[config.mk]
export PLATFORM = asap7
export DESIGN_NAME = rgb_stream_src
export DESIGN_NICKNAME = d
export VERILOG_FILES = /design/src/rtl/rgb_stream_src.sv
export SDC_FILE = /design/constraint.sdc
export NUM_CORES = 2
export LEC_CHECK = 0
export ABC_AREA = 1
export ABC_CLOCK_PERIOD_IN_PS = 740
export BUFFER_PORTS_ARGS = -buffer_cell BUFx2_ASAP7_75t_R
export CORE_ASPECT_RATIO = 0.75
export CORE_UTILIZATION = 51
export CORNER = TC
export CTS_BUF_LIST = BUFx2_ASAP7_75t_R BUFx4_ASAP7_75t_R BUFx8_ASAP7_75t_R
export DETAILED_ROUTE_END_ITERATION = 6
export GPL_ROUTABILITY_DRIVEN = 0
export PLACE_DENSITY = 0.69
export SLEW_MARGIN = 30
export SYNTH_ARGS = -nofsm -noshare
export SYNTH_HDL_FRONTEND = slang
export SYNTH_SLANG_ARGS = --single-unit
[constraint.sdc]
# times in ps, capacitances in fF
create_clock -name clk_i -period 740 [get_ports clk_i]
set_input_delay 185 -clock clk_i [delete_from_list [all_inputs] [get_ports clk_i]]
set_output_delay 185 -clock clk_i [all_outputs]
set_load 1 [all_outputs]
[src/rtl/rgb_stream_src.sv]
// Turns the free-running HDMI pixel bus into a valid/ready pixel+meta stream.
// A FIFO absorbs stalls; an overflow drops pixels until the next frame start.
module rgb_stream_src #(
    parameter int unsigned DEPTH = 64,
    parameter int unsigned CNT_W = 16
) (
    input  logic                     clk_i,
    input  logic                     rst_ni,
    input  logic                     enable_i,
    input  logic                     clr_i,
    input  logic                     pix_en_i,
    input  logic [7:0]               r_i,
    input  logic [7:0]               g_i,
    input  logic [7:0]               b_i,
    input  logic                     hsync_i,
    input  logic                     vsync_i,
    input  logic                     vde_i,
    output logic [7:0]               r_o,
    output logic [7:0]               g_o,
    output logic [7:0]               b_o,
    output logic                     hsync_o,
    output logic                     vsync_o,
    output logic                     vde_o,
    output logic                     valid_o,
    input  logic                     ready_i,
    output logic [$clog2(DEPTH):0]   level_o,
    output logic [CNT_W-1:0]         frame_cnt_o,
    output logic [CNT_W-1:0]         ovf_cnt_o,
    output logic                     ovf_o
);
    localparam int unsigned AW = $clog2(DEPTH);
    localparam int unsigned LW = AW + 1;
    localparam int unsigned WW = 27;

    typedef enum logic [1:0] {DISABLED, WAIT_SYNC, STREAM} state_e;

    state_e           state_q, state_d;
    logic             prev_vs_q, prev_vs_d;
    logic [AW-1:0]    wr_ptr_q, wr_ptr_d;
    logic [AW-1:0]    rd_ptr_q, rd_ptr_d;
    logic [LW-1:0]    level_q, level_d;
    logic [CNT_W-1:0] frame_cnt_q, frame_cnt_d;
    logic [CNT_W-1:0] ovf_cnt_q, ovf_cnt_d;
    logic             ovf_q, ovf_d;
    logic [WW-1:0]    mem_q [DEPTH];

    logic             fs, full, valid, pop, push_req, push, ovf_ev;
    logic [WW-1:0]    wdata, rdata;

    assign wdata    = {vsync_i, hsync_i, vde_i, r_i, g_i, b_i};
    assign fs       = pix_en_i & vsync_i & ~prev_vs_q;
    assign full     = (level_q == LW'(DEPTH));
    assign valid    = (level_q != '0);
    assign pop      = valid & ready_i;
    // Fullness is judged before any same-cycle pop, so a full FIFO always rejects.
    assign push_req = enable_i & pix_en_i &
                      ((state_q == STREAM) | ((state_q == WAIT_SYNC) & fs));
    assign push     = push_req & ~full;
    assign ovf_ev   = push_req & full;

    always_comb begin
        state_d = state_q;
        if (!enable_i) begin
            state_d = DISABLED;
        end else begin
            case (state_q)
                DISABLED:  state_d = WAIT_SYNC;
                WAIT_SYNC: if (push) state_d = STREAM;
                STREAM:    if (ovf_ev) state_d = WAIT_SYNC;
                default:   state_d = DISABLED;
            endcase
        end

        prev_vs_d = pix_en_i ? vsync_i : prev_vs_q;
        wr_ptr_d  = push ? wr_ptr_q + AW'(1) : wr_ptr_q;
        rd_ptr_d  = pop  ? rd_ptr_q + AW'(1) : rd_ptr_q;

        level_d = level_q;
        case ({push, pop})
            2'b10:   level_d = level_q + LW'(1);
            2'b01:   level_d = level_q - LW'(1);
            default: level_d = level_q;
        endcase

        frame_cnt_d = frame_cnt_q;
        ovf_cnt_d   = ovf_cnt_q;
        ovf_d       = ovf_q;
        if (clr_i) begin
            frame_cnt_d = '0;
            ovf_cnt_d   = '0;
            ovf_d       = 1'b0;
        end else begin
            if (push && fs) frame_cnt_d = frame_cnt_q + CNT_W'(1);
            if (ovf_ev) begin
                ovf_d = 1'b1;
                if (ovf_cnt_q != '1) ovf_cnt_d = ovf_cnt_q + CNT_W'(1);
            end
        end
    end

    always_ff @(posedge clk_i or negedge rst_ni) begin
        if (!rst_ni) begin
            state_q     <= DISABLED;
            prev_vs_q   <= 1'b1;
            wr_ptr_q    <= '0;
            rd_ptr_q    <= '0;
            level_q     <= '0;
            frame_cnt_q <= '0;
            ovf_cnt_q   <= '0;
            ovf_q       <= 1'b0;
        end else begin
            state_q     <= state_d;
            prev_vs_q   <= prev_vs_d;
            wr_ptr_q    <= wr_ptr_d;
            rd_ptr_q    <= rd_ptr_d;
            level_q     <= level_d;
            frame_cnt_q <= frame_cnt_d;
            ovf_cnt_q   <= ovf_cnt_d;
            ovf_q       <= ovf_d;
        end
    end

    always_ff @(posedge clk_i) begin
        if (push) mem_q[wr_ptr_q] <= wdata;
    end

    assign rdata = valid ? mem_q[rd_ptr_q] : '0;
    assign {vsync_o, hsync_o, vde_o, r_o, g_o, b_o} = rdata;

    assign valid_o     = valid;
    assign level_o     = level_q;
    assign frame_cnt_o = frame_cnt_q;
    assign ovf_cnt_o   = ovf_cnt_q;
    assign ovf_o       = ovf_q;
endmodule

# ---- Yosys cells after proc, flatten, opt, wreduce, memory -nomap -nowiden
# Memories as Yosys holds them, arrays and structs flattened.
# Cells that the tools add are included.
dict set report word_totals {
  output_inout_bits 68
  mem_bits_rw 1728
  elab_cells 58
  register_bits 55
  input_bits 33
  mem_count 1
}
# name words word_bits read_ports rd_clocked_by_memory_dff wr line_no
set mem_list {}
lappend mem_list {mem_q 64 27 1 0 1 45} ;# logic [WW-1:0] mem_q [DEPTH];
dict set report op_classes {
  n_bitwise 11
  reduce_logical 9
  n_addsub 6
  mux 15
  eq_ne 8
}
# op n
set ops {}
lappend ops {{16-bit two-way mux} 5}
lappend ops {{16-bit by 1-bit adder with 16-bit output, second input constant} 2}
lappend ops {{27-bit two-way mux} 1}
lappend ops {{16-bit != test, second input constant} 1}
lappend ops {{7-bit one-hot mux with 2 select lines} 1}
lappend ops {{6-bit by 1-bit adder with 6-bit output, second input constant} 2}
lappend ops {{1-bit AND} 8}
lappend ops {{2-bit nonzero test} 4}
lappend ops {{7-bit by 1-bit adder with 7-bit output, second input constant} 1}
lappend ops {{7-bit == test, second input constant} 1}
lappend ops {{7-bit nonzero test} 1}
lappend ops {{7-bit by 1-bit subtractor with 7-bit output, second input constant} 1}
lappend ops {{2-bit two-way mux} 3}
lappend ops {{3-bit != test, second input constant} 2}
lappend ops {{2-bit one-hot mux with 3 select lines} 1}
lappend ops {{2-bit by 1-bit == test with 1-bit output, second input constant} 2}
lappend ops {{2-bit == test, second input constant} 2}
lappend ops {{1-bit two-way mux} 4}
lappend ops {{2-bit AND reduction} 2}
lappend ops {{2-bit logical NOT} 1}
lappend ops {{1-bit NOT} 2}
lappend ops {{1-bit logical AND} 1}
lappend ops {{1-bit OR} 1}

# ---- Depth between registers and ports, before layout
dict set report logic_depth {
  depth_word 9
  mapped_depth 13
}

# ---- Worst setup path before layout
# OpenSTA, ideal clock, no wires.
dict set report synth_path {
  path_kind {register -> output}
  startpoint {register rd_ptr_q[1]}
  endpoint {output port b_o[3]}
  arrival_time_ps 306.5
  setup_slack_ps 248.5
  path_stages_with_launch 12
  required_ps 555.0
  path_cell_list {DFFASRHQNx1 INVx1 NAND2x1 INVx1 BUFx2 BUFx2 AO21x1 OA21x2 OAI21x1 AOI21x1 OAI21x1 AOI21x1}
}
dict set report synth_between {
  elab_chain_cells 2
}
# element line_no
set synth_rtl {}
lappend synth_rtl {{from (decl)} 40} ;# logic [AW-1:0] rd_ptr_q, rd_ptr_d;
lappend synth_rtl {{from (signal assigned)} 115} ;# rd_ptr_q <= rd_ptr_d;
lappend synth_rtl {{memory 64 x 27 bit} --}
lappend synth_rtl {{27-bit two-way mux} 127} ;# assign rdata = valid ? mem_q[rd_ptr_q] : '0;
lappend synth_rtl {{to (decl)} 20} ;# output logic [7:0] b_o,
# No other way between the ends.

# ---- Final worst setup path
dict set report layout_path {
  startpoint {register rd_ptr_q[1]}
  endpoint {output port b_o[4]}
}
# The elaborated chain is that of the path after synthesis.

==> flow_summary.yaml <==
outcome:
  outcome: "finished with violations"
  violations: "negative setup slack"
yosys:
  synth_area_per_cell_um2: 0.131
  netlist.top_cell.by_area: "DFFHQNx1_ASAP7_75t_R"
  synthCells: 9123
  seq_area_frac_synth_pct: 43.8
  synth.top_cell.area_share_pct: 42.0
  synth-warning-count: 1
  ys_types: 43
  synth_area_leaders: "DFFHQNx1_ASAP7_75t_R, AO21x1_ASAP7_75t_R, NOR2x1_ASAP7_75t_R"
  yosys_register_bits: 1783
  post_synth_instance_area_mm2: 0.00120
global_routing:
  grt_usage_pct: 13.7
  pin_count_of_the_biggest_net_entering_global_routing: 142
  vias_in_the_first_global_route: 71008
  grt_remaining_overflow: 0
  grt_pass1_wl_um: 43700
timing:
  worst-slew-pin-transition_ps: 256
  worst_slew_slack_as_a_fraction_of_its_limit_pct: 20.1
  skew_ps: 9.95
  finalWorstPathRequiredPeriod_ps: 753
  min_period_over_period_pct: 102
  timing.final.hold_violations: 0
  max_freq_mhz: 1330
  finalMaxSlewViolations: 0
  rsz0062_at_grt: "yes"
  fin_ws_ps: -13.4
  finalSetupViolCount: 12
drt:
  drt_wl_total_um: 31400
  m2Wirelength_um: 12500
  detail_route.wl_per_cell_um: 3.30
  vias_per_cell: 8.93
  route.vias.total: 84969
  route.m4.wl_um: 4590
  antenna_left: 0
  m3WireLength_um: 13800
  remaining_drc_errors: 0
  initialDrtViolationCount: 2032
  drt_first_pass_iters: 4
final_layout:
  n_antenna_cell: 0
  mostFrequentLayoutCell: "AO21x1_ASAP7_75t_R"
  final_cell_count_no_fill: 9512
  postLayoutCellArea_mm2: 0.00125
  nets: 8939
  final_layout_size_suffix_gt1_share_pct: 19.4
  filler_cell_count: 11295
  layout.cells.most_common_list: "AO21x1_ASAP7_75t_R, DFFHQNx1_ASAP7_75t_R, NOR2x1_ASAP7_75t_R"
  syn_to_final_growth_pct: 4.13
  finalCoreUtilization_pct: 53.3
clock_tree:
  cts_tree: "built"
  numCtsBuffers: 204
  cts_root_buffer: "BUFx8_ASAP7_75t_R"
  clk_pin_slew_ps: 16
  clkSinkCount: 1783
  number_of_buffers_between_clock_root_and_the_deepest_sink: 4
  htree_levels: 4
  worst_skew_pair.late_latency_ps: 127
placed_design:
  numPortBuffers: 100
  post-place-cells: 9071
  dp_area_mm2: 0.00117
  post-dp-hpwl_um: 17700
die:
  core_mm2: 0.00234
  fp.dieArea_mm2: 0.00255
  ios: 101
  chip_height_um: 44.0
  rows: 155
  initial_utilization_pct: 51.2
  die_width_um: 58.0
hold_path:
  min_path_type: "primary input to async pin"
worst_setup_path:
  endpoint_kind: "output port"
  critical_path_peak_fanout: 48
  worstPathArrival_ps: 568
  worst-r2r-setup-slack_ps: 206
  crit_required_ps: 555
  worst-setup-path-type: "flip-flop to output port"
  cp_launch_type: "flip-flop"
pwr:
  report.power.total_mw: 9.96
  sw_frac_of_total_pct: 36.3
  seq_power_share_pct: 32.0
  p_comb_share_pct: 45.4
  ir_worst_vdd_mv: 6.50
  power_report.internal_total_mw: 6.35
  power_leakage_nw: 1150
  cellPowerDensity_mw_per_mm2: 7980
  clkPwrFrac_pct: 22.6
  net-switching-power_mw: 3.61
job:
  timing.max_cap.violations: 0
==> Yosys cell counts (all sizes together) <==
cell       number
AOI21         310
NAND2         629
AO22            4
AO32            3
AO221         138
AOI221        100
OA21          843
AND3           63
INV           492
TIEHI           1
AO21         2090
NOR2         1307
OAI22           1
DFFASRHQN      55
OR4             1
FA              1
XOR2           22
XNOR2           2
OAI21         182
OR2             1
AND2           33
OR3           159
NAND3           9
AOI22           1
AND4            9
DFFHQN       1728
NOR3            3
BUF           883
OA211          32
OA221          21
==> path summary, 6_finish.rpt <==
check | from | endpoint | cells past startpoint
min reg2reg | frame_cnt_o[2]$_DFFE_PN0P_ | frame_cnt_o[2]$_DFFE_PN0P_ | 1
min | rst_ni | level_o[0]$_DFFE_PN0P_ | 1
min in group clk_i | frame_cnt_o[2]$_DFFE_PN0P_ | frame_cnt_o[2]$_DFFE_PN0P_ | 1
max in group asynchronous | rst_ni | frame_cnt_o[3]$_DFFE_PN0P_ | 4
max | rd_ptr_q[1]$_DFFE_PN0P_ | b_o[4] | 13
max reg2reg | level_o[2]$_DFFE_PN0P_ | mem_q[50][22]$_DFFE_PP_ | 7
==> sequential cells by signal (all words and copies together), names as in the netlist <==
signal and count:
wr_ptr_q 6, rd_ptr_q 6, level_o 7, frame_cnt_o 16, prev_vs_q 1, ovf_cnt_o 16, ovf_o 1, mem_q 1728
state_q 2
==> layout make-up <==
class / count / area, um^2 / area share, %
Tap cell: 467 / 13.6 / 1.09
Timing Repair inverter: 1 / 0.0875 / 0.00700
Tie cell: 55 / 2.41 / 0.193
Multi-Input combinational cell: 5964 / 579 / 46.4
Inverter: 492 / 22.1 / 1.77
Clock buffer: 331 / 49.4 / 3.95
Timing Repair Buffer: 404 / 56.6 / 4.54
Clock inverter: 15 / 0.919 / 0.0736
Sequential cell: 1783 / 525 / 42.0
==> per-stage QoR <==
| step | setup slack [ps] | TNS [ps] | hold slack, ps |
|---|---|---|---|
| finish | -13.4 | -76.2 | 53.7 |
| global route | -28.0 | -350 | 42.2 |
| CTS | 0.111 | 0 | 38.5 |
| detailed placement | 79.0 | 0 | 58.9 |
| global placement | 107 | 0 | 57.9 |
| floorplan | 249 | 0 | 56.0 |
==> per-layer routing <==
metal	global-route usage [%]	share of wire, %
M2	36.7	40
M3	25.3	44
M4	3.76	15
M5	1.59	1.6
M6	0	0.019
M7	0	0
==> logic make-up (layout without fill, tap and decap cells) <==
| family | after synthesis | in the layout | synth area share [%] |
|---|---|---|---|
| adders and majority gates | 1 | 1 | 0.0170 |
| and+or+nand+nor | 2214 | 2214 | 16.5 |
| other | 1 | 55 | 0.00365 |
| DFF | 1783 | 1783 | 43.8 |
| AOI/OAI and AO/OA | 3725 | 3725 | 31.4 |
| xor gates and xnor gates | 24 | 24 | 0.322 |
| buffers and inverters | 1375 | 1243 | 7.98 |
==> worst max-delay path: stages (launching register included) <==
cell and delay (ps):
DFFASRHQNx1_ASAP7_75t_R 61, BUFx3_ASAP7_75t_R 25, INVx5_ASAP7_75t_R 13, BUFx24_ASAP7_75t_R 29, BUFx16f_ASAP7_75t_R 53, AO21x1_ASAP7_75t_R 23, AO21x1_ASAP7_75t_R 23, OA21x2_ASAP7_75t_R 21
AOI21x1_ASAP7_75t_R 14, OAI21x1_ASAP7_75t_R 15, AOI21x1_ASAP7_75t_R 34, OAI21x1_ASAP7_75t_R 19, AOI21x1_ASAP7_75t_R 28, BUFx3_ASAP7_75t_R 27
==> timing repair <==
action,in CTS,in global routing
hold buffers,0,0
gates cloned,7,34
setup endpoints to repair,27,27
setup buffers,4,33
pin swaps,29,81
resized for setup,40,102
==> power groups by stage <==
stage                     clock network (mW)  registers (mW)  logic, mW
final                                   2.25            3.19       4.52
after global routing                    2.35            3.19       4.65
after CTS                               2.25            3.19       4.12
after detailed placement                   0            3.28       4.06
after global placement                     0            3.27       4.04
after floorplan                            0            3.26       3.33
(Power assumes the default switching activity.)
